**src/rtl/div_sequencer.sv**
```systemverilog
// Multi-cycle RV32M DIV/DIVU/REM/REMU sequencer: restoring division, one quotient bit per cycle, borrowing the shared ALU.
// Latency: done pulses WORD_LEN+4 cycles after start is sampled (1 cycle for divide-by-zero / signed overflow).
// Backpressure: busy stalls EX from start until done inclusive; start is ignored while busy, flush aborts silently.
// Ports: clk/rst (sync, active-high), start/op/a/b request, flush abort, busy/done/result status,
//        alu_sel/alu_a/alu_b/alu_ctrl drive the EX operand mux, alu_out is the shared ALU result (same cycle).
module div_sequencer #(
  parameter int         WORD_LEN      = 32,
  parameter logic [3:0] ALU_CTRL_SUB  = 4'b0001,
  parameter logic [3:0] ALU_CTRL_ZERO = 4'b0000
) (
  input  logic                clk,
  input  logic                rst,
  input  logic                start,
  input  logic [1:0]          op,
  input  logic [WORD_LEN-1:0] a,
  input  logic [WORD_LEN-1:0] b,
  input  logic                flush,
  output logic                busy,
  output logic                done,
  output logic [WORD_LEN-1:0] result,
  output logic                alu_sel,
  output logic [WORD_LEN-1:0] alu_a,
  output logic [WORD_LEN-1:0] alu_b,
  output logic [3:0]          alu_ctrl,
  input  logic [WORD_LEN-1:0] alu_out
);

  localparam int CW = $clog2(WORD_LEN);
  localparam logic [WORD_LEN-1:0] INT_MIN = {1'b1, {(WORD_LEN-1){1'b0}}};

  typedef enum logic [2:0] {
    S_IDLE, S_NEGA, S_NEGB, S_ITER, S_FIX, S_DONE
  } state_t;

  state_t              state;
  logic [WORD_LEN-1:0] dvd;      // dividend, shifted into the quotient during ITER
  logic [WORD_LEN-1:0] dvs;      // divisor magnitude
  logic [WORD_LEN-1:0] rem;      // partial remainder
  logic [CW-1:0]       cnt;
  logic                sgn;
  logic                neg_q;
  logic                neg_r;
  logic                want_rem;

  // Per-iteration trial subtract: the bit shifted out of rem (cout) means the
  // shifted value already exceeds any W-bit divisor, so unsigned operands with
  // the top bit set keep full precision.
  logic [WORD_LEN-1:0] shifted;
  logic                ge;
  logic [WORD_LEN-1:0] fix_sel;
  logic                fix_neg;

  assign shifted = {rem[WORD_LEN-2:0], dvd[WORD_LEN-1]};
  assign ge      = rem[WORD_LEN-1] | (shifted >= dvs);
  assign fix_sel = want_rem ? rem : dvd;
  assign fix_neg = want_rem ? neg_r : neg_q;

  // ALU operands are a pure decode of registered state: the ALU answers in the
  // same cycle, so registering them would cost an extra cycle per step.
  always_comb begin
    alu_a    = '0;
    alu_b    = '0;
    alu_ctrl = ALU_CTRL_ZERO;
    case (state)
      S_NEGA: begin alu_ctrl = ALU_CTRL_SUB; alu_b = dvd; end
      S_NEGB: begin alu_ctrl = ALU_CTRL_SUB; alu_b = dvs; end
      S_ITER: begin alu_ctrl = ALU_CTRL_SUB; alu_a = shifted; alu_b = dvs; end
      S_FIX:  begin alu_ctrl = ALU_CTRL_SUB; alu_b = fix_sel; end
      default: ;
    endcase
  end

  always_ff @(posedge clk) begin
    if (rst) begin
      state    <= S_IDLE;
      busy     <= 1'b0;
      done     <= 1'b0;
      result   <= '0;
      alu_sel  <= 1'b0;
      dvd      <= '0;
      dvs      <= '0;
      rem      <= '0;
      cnt      <= '0;
      sgn      <= 1'b0;
      neg_q    <= 1'b0;
      neg_r    <= 1'b0;
      want_rem <= 1'b0;
    end else if (flush) begin
      state   <= S_IDLE;
      busy    <= 1'b0;
      done    <= 1'b0;
      alu_sel <= 1'b0;
    end else begin
      case (state)
        S_IDLE: begin
          if (start) begin
            dvd      <= a;
            dvs      <= b;
            rem      <= '0;
            want_rem <= op[1];
            sgn      <= ~op[0];
            neg_q    <= ~op[0] & (a[WORD_LEN-1] ^ b[WORD_LEN-1]);
            neg_r    <= ~op[0] & a[WORD_LEN-1];
            busy     <= 1'b1;
            if (b == '0) begin
              result <= op[1] ? a : '1;
              done   <= 1'b1;
              state  <= S_DONE;
            end else if (~op[0] && (a == INT_MIN) && (b == '1)) begin
              result <= op[1] ? '0 : a;
              done   <= 1'b1;
              state  <= S_DONE;
            end else begin
              alu_sel <= 1'b1;
              state   <= S_NEGA;
            end
          end
        end
        S_NEGA: begin
          if (sgn && dvd[WORD_LEN-1]) dvd <= alu_out;
          state <= S_NEGB;
        end
        S_NEGB: begin
          if (sgn && dvs[WORD_LEN-1]) dvs <= alu_out;
          cnt   <= CW'(WORD_LEN - 1);
          state <= S_ITER;
        end
        S_ITER: begin
          rem <= ge ? alu_out : shifted;
          dvd <= {dvd[WORD_LEN-2:0], ge};
          if (cnt == '0) state <= S_FIX;
          else           cnt   <= cnt - 1'b1;
        end
        S_FIX: begin
          result  <= fix_neg ? alu_out : fix_sel;
          alu_sel <= 1'b0;
          done    <= 1'b1;
          state   <= S_DONE;
        end
        S_DONE: begin
          done  <= 1'b0;
          busy  <= 1'b0;
          state <= S_IDLE;
        end
        default: state <= S_IDLE;
      endcase
    end
  end

endmodule
```
**config.mk**
```make
export PLATFORM = ihp-sg13g2
export DESIGN_NAME = div_sequencer
export DESIGN_NICKNAME = d
export VERILOG_FILES = /design/src/rtl/div_sequencer.sv
export SDC_FILE = /design/constraint.sdc
export NUM_CORES = 1
export LEC_CHECK = 0
export BUFFER_PORTS_ARGS = -buffer_cell sg13g2_buf_1
export CELL_PAD_IN_SITES_DETAIL_PLACEMENT = 0
export CELL_PAD_IN_SITES_GLOBAL_PLACEMENT = 1
export CORE_ASPECT_RATIO = 0.9
export CORE_MARGIN = 24
export CORE_UTILIZATION = 45
export DETAILED_ROUTE_END_ITERATION = 6
export PLACE_DENSITY_LB_ADDON = 0.1
export SLEW_MARGIN = 30
export SYNTH_ARGS = -nofsm -noshare
export SYNTH_HDL_FRONTEND = slang
export SYNTH_SLANG_ARGS = --single-unit
```
**constraint.sdc**
```tcl
create_clock -name clk -period 2.1 [get_ports clk]
set_input_delay 0.315 -clock clk [delete_from_list [all_inputs] [get_ports clk]]
set_output_delay 0.315 -clock clk [all_outputs]
set_load 0.05 [all_outputs]
```
==> results of run 1 <==
-- path summary, 6_finish.rpt --
| path | slack, ns | endpoint | from | cells after the start |
|---|---|---|---|---|
| setup / recovery | 0.13 | rem[21] | rem[8] | 12 |
| hold / removal | 0.22 | sgn | op[0] | 4 |
| setup reg to reg | 0.13 | rem[21] | rem[8] | 12 |
| hold reg to reg | 0.29 | alu_sel | alu_sel | 2 |
-- cells by family (layout without fill, tap and decap cells) --
| logic type | count (synthesis) | after routing | share of synthesized area (%) |
|---|---|---|---|
| xor gates and xnor gates | 13 | 13 | 0.9497 |
| buffers and inverters | 192 | 537 | 8.959 |
| DFF | 143 | 143 | 35.26 |
| other | 2 | 146 | 0.07306 |
| and+or+nand+nor | 542 | 542 | 23.08 |
| AOI/OAI and AO/OA | 347 | 347 | 17.13 |
| muxes | 159 | 159 | 14.56 |
-- registers in the layout, indices dropped and copies added, names as in the netlist --
| register | cells |
|---|---|
| want_rem | 1 |
| neg_q | 1 |
| state | 3 |
| alu_sel | 1 |
| rem | 32 |
| dvs | 32 |
| busy | 1 |
| done | 1 |
| neg_r | 1 |
| sgn | 1 |
| cnt | 5 |
| result | 32 |
| dvd | 32 |
-- stage by stage --
step	utilization (%)	cell area [um^2]	TNS, ns
CTS	57.35	24950	0
finish	57.44	24980	0
global placement	53.70	23360	-0.07302
global route	57.44	24980	0
detailed placement	53.70	23360	-0.06058
floorplan	-	20910	0
-- worst max-delay path: stages (launching register included) --
cell and delay, ns:
sg13g2_dfrbpq_1 0.22, sg13g2_nand2b_1 0.11, sg13g2_nand4_1 0.05, sg13g2_nand3_1 0.14
sg13g2_a221oi_1 0.19, sg13g2_buf_2 0.13, sg13g2_o21ai_1 0.06, sg13g2_buf_4 0.10
sg13g2_a221oi_1 0.20, sg13g2_buf_4 0.21, sg13g2_buf_1 0.13, sg13g2_mux2_1 0.18
sg13g2_a21o_1 0.13
-- per-layer routing --
layer	up-vias	track usage, %	wire length [um]
Metal1	5786	-	-
Metal2	5313	28.88	30840
Metal3	382	19.62	27940
Metal4	2	0.1934	2584
Metal5	-	0	1
-- synthesized netlist by cell type (5+ instances only) --
cell type / number
sg13g2_nor2_1: 192
sg13g2_mux2_1: 155
sg13g2_o21ai_1: 152
sg13g2_dfrbpq_1: 143
sg13g2_a21oi_1: 113
sg13g2_nor3_1: 113
sg13g2_buf_1: 91
sg13g2_nand2_1: 85
sg13g2_inv_1: 57
sg13g2_and2_1: 48
sg13g2_a21o_1: 39
sg13g2_a22oi_1: 33
sg13g2_nand2b_1: 21
sg13g2_nor2b_1: 21
sg13g2_nor4_1: 20
sg13g2_buf_8: 19
sg13g2_nand4_1: 18
sg13g2_buf_2: 16
sg13g2_xnor2_1: 10
sg13g2_a221oi_1: 9
sg13g2_nand3_1: 6
sg13g2_buf_4: 5
-- cell type report --
type | count | area [um^2] | area share [%]
Clock buffer | 49 | 1504 | 6.021
Tie cell | 146 | 1060 | 4.241
Multi-Input combinational cell | 1061 | 11070 | 44.32
Inverter | 58 | 317.5 | 1.271
Clock inverter | 15 | 81.65 | 0.3268
Timing Repair Buffer | 415 | 3939 | 15.77
Sequential cell | 143 | 7007 | 28.05
-- power by group --
group | internal (uW) | total (uW) | switching [uW]
clock network | 2280 | 3380 | 1100
registers | 3820 | 3890 | 68.2
logic | 349 | 928 | 578
-- what timing repair did --
action,4_1_cts,5_1_grt
hold endpoints to repair,0,0
resized for setup,3,13
setup endpoints to repair,11,56
pin swaps,0,3
setup buffers,0,1
-- layout by cell type, fill, tap and decap left out, types with 4 or more instances in the layout --
master | synthesis | routed
sg13g2_nor2_1 | 192 | 192
sg13g2_dfrbpq_1 | 143 | 142
sg13g2_buf_2 | 16 | 37
sg13g2_nand2b_1 | 21 | 21
sg13g2_buf_1 | 91 | 318
sg13g2_nand3_1 | 6 | 6
sg13g2_mux2_1 | 155 | 155
sg13g2_a21o_1 | 39 | 39
sg13g2_a221oi_1 | 9 | 9
sg13g2_nor2b_1 | 21 | 21
sg13g2_nand4_1 | 18 | 18
sg13g2_inv_1 | 57 | 72
sg13g2_mux2_2 | 4 | 4
sg13g2_o21ai_1 | 152 | 152
sg13g2_and2_1 | 48 | 48
sg13g2_tiehi | 1 | 143
sg13g2_nand2_1 | 85 | 84
sg13g2_a22oi_1 | 33 | 33
sg13g2_buf_8 | 19 | 73
sg13g2_nor4_1 | 20 | 20
sg13g2_nor3_1 | 113 | 113
sg13g2_buf_4 | 5 | 18
sg13g2_a21oi_1 | 113 | 113
sg13g2_buf_16 | 3 | 18
sg13g2_xnor2_1 | 10 | 10
==> key figures, run 1 <==
Detailed routing
  – Pre-Repair DR Iteration Count: 5
  – Remaining number of nets flagged by the antenna check after routing: 0
  – Via density: 6.085
  – WL final: 61.36 mm
  – Total vias in the final route: 11.48k
  – Post-detailed-route wirelength per cell: 32.52 um
  – Iter 0 DRT Violations: 767
  – DR DRC count: 0

Die
  – Number of well-tap cells placed: 0
  – Placement row count: 52
  – Area enclosed by the die boundary: 66660 um^2
  – Top-level port count: 205
  – Chip width: 269.5 um
  – Die Span Y: 247.3 um
  – Core region area: between 40000 and 50000 um^2
  – Effective utilization at floorplan: 45.68%

Synth
  – Top-area cell type share of the netlist area: a little over a third
  – Sequential cell area fraction in the yosys report: 35.26%
  – Ys Warns: 1
  – Cells after synthesis: 1398
  – Post-synthesis sequential element count: 143
  – Avg Cell Area, Syn: between 10 and 15 um^2
  – Count of cell types in the netlist: 40
  – Summed instance area of the synthesized netlist: between 15000 and 20000 um^2
  – Primary flip-flop cell chosen by synthesis mapping: sg13g2_dfrbpq_1
  – Synth area leaders: sg13g2_dfrbpq_1, sg13g2_mux2_1, sg13g2_nor2_1
  – Cell taking the most area after synthesis: sg13g2_dfrbpq_1

Worst setup path
  – Crit-path max FO: 6
  – Element type at the critical path start: flip-flop
  – Critical path class: reg2reg
  – CP Capture Type: flip-flop
  – Crit path arrival time: 2.23 ns
  – Required time of the critical path: 2.36 ns

Power and ir drop
  – Leakage power total: 1.296 uW
  – PnR Total Power: 8194 uW
  – VDD IR max: approximately 0.0084 V
  – Cell area power density: about 330 nW/um^2

Placement
  – Pre-CTS setup slack: -0.04904 ns
  – Number of input and output port buffers inserted: roughly 200
  – Final HPWL DP: approximately 50 mm
  – Placed Instances: 1822
  – Placer Congestion: 0.5403

Global route
  – Maximum number of pins on one net before global-route repair: 17
  – Number of global-route vias before repair: about 12k
  – Wire length of the first global-routing pass: slightly below 90 mm
  – Total grt overflow: 0
  – Overall global routing resource usage: about an eighth
  – Antenna violations before repair: 0

Timing
  – Number of setup violations in the final report: 0
  – Final worst setup slack: around 0.13 ns
  – Max transition margin: 81.27%
  – Final critical path time including I/O delays and setup: 1.968 ns
  – Final hold violations: 0
  – Highest Clock Rate: 0.5082 GHz
  – Unrepaired setup endpoints after global routing: no
  – Worst Tran Pin Value: 0.4696 ns
  – Count of final max-slew check failures: 0
  – Max-fanout violation count: 1
  – Post-Route Skew: 0.008572 ns
  – Share of the clock period used by the worst path after layout: between 90% and 100%
  – Post-route worst hold slack: 0.2210 ns

Hold path
  – Class of the worst hold path: in2reg

Finish
  – Number of fillers in the final layout: 2457
  – Number of diodes: 0
  – Non-filler cells in the finished layout: 1887
  – Area added between synthesis and finish: 25.73%
  – Final-stage net count: 1976
  – Ratio of cells with drive above 1 in the final layout: under 10%

Status
  – Violations in the final reports: fanout limit
  – Result of the run: finished, violations left

Job
  – Reported max-cap violation count: 0

CTS
  – Number of buffers created by CTS: 49
  – Maximum clock insertion buffer count: 3
  – CTS tree: done
  – Count of clock tree sinks: approximately 140
  – Clock transition at path regs: 0.03 ns
  – Buffer type at the clock tree root: sg13g2_buf_8
  – CTS hold repair buffers: 0
  – Maximum level of the CTS H-tree: 5
  – Clock latency of the later-clocked register in the worst-skew pair: 0.38 ns
(Power assumes the default switching activity.)
==> run 2, diff against run 1 <==
Settings changed: CORE_UTILIZATION 45 to 41.
Clock period 2.1 ns to 1.7 ns, I/O delays scaled along.
==> run 2 against run 1 <==
The flow finishes with violations (fanout limit, setup timing). Clock skew about the same. Count of clock-buffer cells in the layout stayed put. First-iteration DRC count shrank 6.0%. Total power increased by 26%. Clock power increased by 24%. Hold slack lost 0.060 ns. Register-to-register slack worse by 0.31 ns. Global-route usage shrank 0.33 points. Sequential share of layout area shrank 3.0 points. Setup slack lost 0.31 ns. Utilization increased by 1.8 points. Critical path type unchanged. Critical endpoint is now rem[3]. Largest power group unchanged.
==> key figures, run 2 (synthesis gave the netlist of run 1 again) <==
Status
  – Result of the run: finished, violations left
  – Violations in the final reports: fanout limit, setup timing

Placement
  – Number of input and output port buffers inserted: 201
  – Placer Congestion: 0.5340
  – Placed standard-cell area: roughly 25000 um^2
  – Final HPWL DP: 53.25 mm

Global route
  – Antenna violations before repair: 0
  – Number of global-route vias before repair: between 10k and 15k
  – Wire length of the first global-routing pass: about 94 mm
  – Overall global routing resource usage: 11.61%
  – Total grt overflow: 0
  – Maximum number of pins on one net before global-route repair: 17

Die
  – Effective utilization at floorplan: 41.99%
  – Chip width: 280.1 um
  – Die Span Y: 256.8 um
  – Number of well-tap cells placed: 0
  – Placement row count: 54
  – Area enclosed by the die boundary: between 70000 and 80000 um^2
  – Core region area: 47320 um^2
  – Top-level port count: between 200 and 250

Finish
  – Area added between synthesis and finish: 41.04%
  – Footprint of the flip-flops and latches: around 7000 um^2
  – Most frequent standard cell in the layout excluding fill and tap cells: sg13g2_buf_1
  – Ratio of cells with drive above 1 in the final layout: 14.20%
  – Number of fillers in the final layout: 2656
  – Final Util: 59.22%
  – Final non-filler cell area: 28020 um^2
  – Most frequent cells in the layout: sg13g2_buf_1, sg13g2_nor2_1, sg13g2_mux2_1, sg13g2_o21ai_1, sg13g2_tiehi
  – Number of diodes: 0
  – Final-stage net count: 2181
  – Area of the multi-input gates: 11190 um^2

Power and ir drop
  – Leakage power total: 1.399 uW
  – Cell area power density: ~370 nW/um^2
  – VDD IR max: 0.007789 V

Timing
  – Count of final max-slew check failures: 0
  – Share of the clock period used by the worst path after layout: 110.3%
  – Total negative slack for setup checks: -4.702 ns
  – Number of setup violations in the final report: 33
  – Post-route worst hold slack: around 0.16 ns
  – Highest Clock Rate: 0.5333 GHz
  – Max transition margin: 86.93%
  – Post-Route Skew: slightly above 0.008 ns
  – Final hold violations: 0
  – Worst Tran Pin Value: between 0.3 and 0.4 ns
  – Max-fanout violation count: 1
  – Unrepaired setup endpoints after global routing: yes
  – Final critical path time including I/O delays and setup: ~1.9 ns
  – Final worst setup slack: -0.1750 ns

Worst setup path
  – Crit-path max FO: 8
  – Element type at the critical path start: flip-flop
  – Required time of the critical path: around 2.0 ns
  – Crit path arrival time: 2.13 ns
  – CP Capture Type: flip-flop
  – Critical path class: reg2reg

CTS
  – Clock latency of the later-clocked register in the worst-skew pair: 0.38 ns
  – CTS hold repair buffers: 0
  – CTS tree: done
  – Buffer type at the clock tree root: sg13g2_buf_8
  – Maximum clock insertion buffer count: 3
  – Maximum level of the CTS H-tree: 5
  – Number of buffers created by CTS: 49
  – Clock transition at path regs: 0.03 ns
  – Count of clock tree sinks: 143

Detailed routing
  – Iter 0 DRT Violations: 721
  – WL final: 64.85 mm
  – Pre-Repair DR Iteration Count: 4
  – Via density: 5.865
  – Post-detailed-route wirelength per cell: 31.00 um
  – DR DRC count: 0
  – Total vias in the final route: 12.27k
  – Remaining number of nets flagged by the antenna check after routing: 0

Job
  – Reported max-cap violation count: 0

Hold path
  – Class of the worst hold path: in2reg
[run 2: cell count changes in the layout (fill, tap and decap cells not counted), moves of 8 or more]
cell,before,now
sg13g2_buf_2,37,67
sg13g2_nand2_1,84,75
sg13g2_buf_1,318,420
sg13g2_nand2_2,1,10
sg13g2_buf_8,73,137
sg13g2_buf_16,18,26
[run 2: critical path, cell delays in order, from the launching register on]
cell	delay, ns
sg13g2_dfrbpq_2	0.19
sg13g2_nand2b_2	0.11
sg13g2_nand3b_1	0.05
sg13g2_nand3_1	0.20
sg13g2_a221oi_1	0.19
sg13g2_buf_2	0.12
sg13g2_o21ai_1	0.10
sg13g2_a221oi_1	0.20
sg13g2_buf_4	0.20
sg13g2_buf_16	0.10
sg13g2_mux2_1	0.17
sg13g2_a21o_1	0.12
[run 2: worst paths after layout]
kind	start	to	slack, ns	cells past startpoint
max	rem[9]	rem[3]	-0.17	11
min reg2reg	result[30]	result[30]	0.29	2
max reg2reg	rem[9]	rem[3]	-0.17	11
min	op[0]	sgn	0.16	5
[run 2: power by group]
group	switching, uW	total (uW)	internal (uW)
clock network	1360	4180	2820
registers	74.2	4790	4720
logic	773	1330	557
total	2210	10300	8090
[run 2: cell type report]
type	count	share of cell area, %
clock buffers	49	5.367
clock inverters	15	0.2914
inverters	58	1.185
multi-input cells	1061	39.92
flip-flops and latches	143	25.05
tie cells	146	3.781
repair buffers	620	24.40
[run 2: metrics by stage]
stage,power [uW],std cells,setup WS (ns)
final,10300,2092,-0.1750
after global routing,10600,2092,-0.2677
after CTS,10210,2064,-0.1689
after detailed placement,6047,1991,-0.3377
after global placement,6038,1989,-0.3466
after floorplan,5503,1542,0.06789
[run 2: what timing repair did]
item                                    CTS  global route
setup buffers                            11            28
pin swaps                                12            21
gates resized for setup                  63            82
endpoints found under the setup margin   97           145
[run 2: per-layer routing]
layer | global-route usage (%) | wire length [um] | up-vias
Metal5 | 0 | 24 | -
Metal4 | 0.7170 | 2796 | 9
Metal3 | 19.57 | 30180 | 359
Metal2 | 26.92 | 31840 | 5697
Metal1 | - | - | 6204
==> run 3, diff against run 2 <==
Settings changed: PLACE_DENSITY_LB_ADDON 0.1 to 0.3.
==> run 3 against run 2 <==
The run still ends with fanout limit, setup timing unresolved. Critical path depth is 1 higher. Routed wire length is 0.25% lower. Total power is 0.50% lower. First-iteration DRC count increased by 18%. Via count decreased by 0.46%. Register-to-register slack barely moved. Combinational power about the same. Die area stayed put. Fmax decreased by 0.39%. Critical endpoint is now rem[24].
==> key figures, run 3 (synthesis gave the netlist of run 1 again) <==
Finish
  – Final non-filler cell area: 27540 um^2
  – Ratio of cells with drive above 1 in the final layout: 13.97%
  – Final-stage net count: 2150
  – Number of diodes: 0
  – Number of fillers in the final layout: 2679
  – Area added between synthesis and finish: 38.58%
  – Most frequent standard cell in the layout excluding fill and tap cells: sg13g2_buf_1
  – Most frequent cells in the layout: sg13g2_buf_1, sg13g2_nor2_1, sg13g2_mux2_1, sg13g2_o21ai_1, sg13g2_tiehi

Global route
  – Maximum number of pins on one net before global-route repair: 17
  – Number of global-route vias before repair: 12.14k
  – Overall global routing resource usage: between 10% and 20%
  – Wire length of the first global-routing pass: 93.24 mm
  – Total grt overflow: 0
  – Antenna violations before repair: 0

Timing
  – Final critical path time including I/O delays and setup: between 1.5 and 2 ns
  – Number of setup violations in the final report: 33
  – Share of the clock period used by the worst path after layout: 110.7%
  – Highest Clock Rate: roughly 0.53 GHz
  – Worst Tran Pin Value: 0.2906 ns
  – Post-route worst hold slack: roughly 0.16 ns
  – Final hold violations: 0
  – Post-Route Skew: 0.009925 ns
  – Count of final max-slew check failures: 0
  – Max transition margin: about nine tenths
  – Final worst setup slack: -0.1824 ns
  – Total negative slack for setup checks: -4.901 ns
  – Unrepaired setup endpoints after global routing: yes
  – Max-fanout violation count: 1

CTS
  – Count of clock tree sinks: about 140
  – Buffer type at the clock tree root: sg13g2_buf_8
  – Maximum level of the CTS H-tree: 5
  – CTS hold repair buffers: 0
  – Clock transition at path regs: around 0.03 ns
  – Number of buffers created by CTS: just under 50
  – Maximum clock insertion buffer count: 3
  – CTS tree: done
  – Clock latency of the later-clocked register in the worst-skew pair: 0.38 ns

Worst setup path
  – Cell with the largest stage delay on the worst path: sg13g2_a221oi_1
  – Worst Reg-to-Reg Cells: 12
  – FF-to-FF setup slack: -0.18 ns
  – Required time of the critical path: 1.95 ns
  – CP cell instances: buf_1 -> nand2b_1 -> nand4_1 -> nand3_1 -> a221oi_1 -> o21ai_1 -> buf_2 -> a221oi_1 -> buf_8 -> buf_1 -> mux2_1 -> a21o_1
  – Longest individual stage delay on the worst path: 0.25 ns
  – Launch point of the worst reg-to-reg path: dvs[9]
  – Element type at the critical path start: flip-flop
  – CP Capture Type: flip-flop
  – Crit path arrival time: 2.14 ns
  – Critical path class: reg2reg
  – Crit-path max FO: 8
  – Worst flop-to-flop path endpoint: rem[24]

Job
  – Reported max-cap violation count: 0

Hold path
  – Class of the worst hold path: in2reg
  – Sink of the worst hold path: neg_r
  – Min-Delay Startpoint: rst
  – Count of cells along the worst hold path: 2

Detailed routing
  – Remaining number of nets flagged by the antenna check after routing: 0
  – Via density: a little under 6
  – WL final: 64.69 mm
  – Total vias in the final route: around 12k
  – Iter 0 DRT Violations: approximately 850
  – Pre-Repair DR Iteration Count: 6
  – DR DRC count: 0
  – Post-detailed-route wirelength per cell: approximately 31 um

Die
  – Chip width: 280.1 um
  – Effective utilization at floorplan: 41.99%
  – Core region area: between 40000 and 50000 um^2
  – Area enclosed by the die boundary: 71930 um^2
  – Die Span Y: 256.8 um
  – Number of well-tap cells placed: 0
  – Top-level port count: 205
  – Placement row count: 54

Power and ir drop
  – Leakage power total: 1.422 uW
  – Cell area power density: approximately 370 nW/um^2
  – VDD IR max: 0.01608 V

Placement
  – Number of input and output port buffers inserted: 201
  – Placed standard-cell area: 25070 um^2
  – Final HPWL DP: between 50 and 60 mm
  – Placer Congestion: between 0.5 and 0.6

Status
  – Result of the run: finished, violations left
  – Violations in the final reports: fanout limit, setup timing
-- run 3: power by group --
group,internal [uW],switching (uW)
sequential,4720,74.0
clock,2820,1330
combinational,539,775
total,8080,2180
-- run 3: critical path: cells and delay by family (launching register included) --
kind | cells | cell delay (ns)
compound gates | 4 | 0.68
buf+inv | 4 | 0.47
flops | 1 | 0.20
mux | 1 | 0.17
simple gates | 3 | 0.24
-- run 3: what timing repair did --
action,in CTS,in global routing
endpoints found under the setup margin,90,95
resized for setup,50,66
gates cloned,0,0
pin swaps,19,29
setup buffers,5,21
-- run 3: cell type report --
| cell class | instances | area [um^2] | area share, % |
|---|---|---|---|
| repair buffers | 589 | 6376 | 23.16 |
| multi-input cells | 1061 | 11160 | 40.54 |
| tie cells | 146 | 1060 | 3.848 |
| inverters | 58 | 328.4 | 1.193 |
| flip-flops and latches | 143 | 7022 | 25.50 |
| clock inverters | 15 | 81.65 | 0.2965 |
| clock buffers | 49 | 1504 | 5.463 |
-- run 3: per-stage QoR --
step / total power, uW / instances / util, % / setup WS, ns
2_1_floorplan: 5503 / 1542 / - / 0.06789
3_3_place_gp: 6037 / 1972 / 52.98 / -0.2672
3_5_place_dp: 6048 / 1972 / 52.98 / -0.3004
4_1_cts: 10190 / 2041 / 56.87 / -0.1294
5_1_grt: 10560 / 2061 / 58.19 / -0.2692
6_report: 10250 / 2061 / 58.19 / -0.1824
-- run 3: layer usage --
layer / track usage, % / vias up / wire length, um
Metal2: 28.31 / 5610 / 32980
Metal4: 0.7409 / 7 / 3504
Metal1: - / 6136 / -
Metal3: 18.20 / 460 / 28150
Metal5: 0 / - / 54
-- run 3: how the worst max path moves through the flow --
stage                 endpoint  cells past startpoint  slack (ns)  startpoint
finish                 rem[24]                     12       -0.18      dvs[9]
global route            rem[6]                     12       -0.27      dvs[9]
CTS                     dvd[0]                     12       -0.13      dvs[9]
detailed placement  result[19]                     10       -0.30       b[31]
global placement     result[4]                     13       -0.27        b[1]
floorplan            alu_b[10]                      7        0.07    state[1]
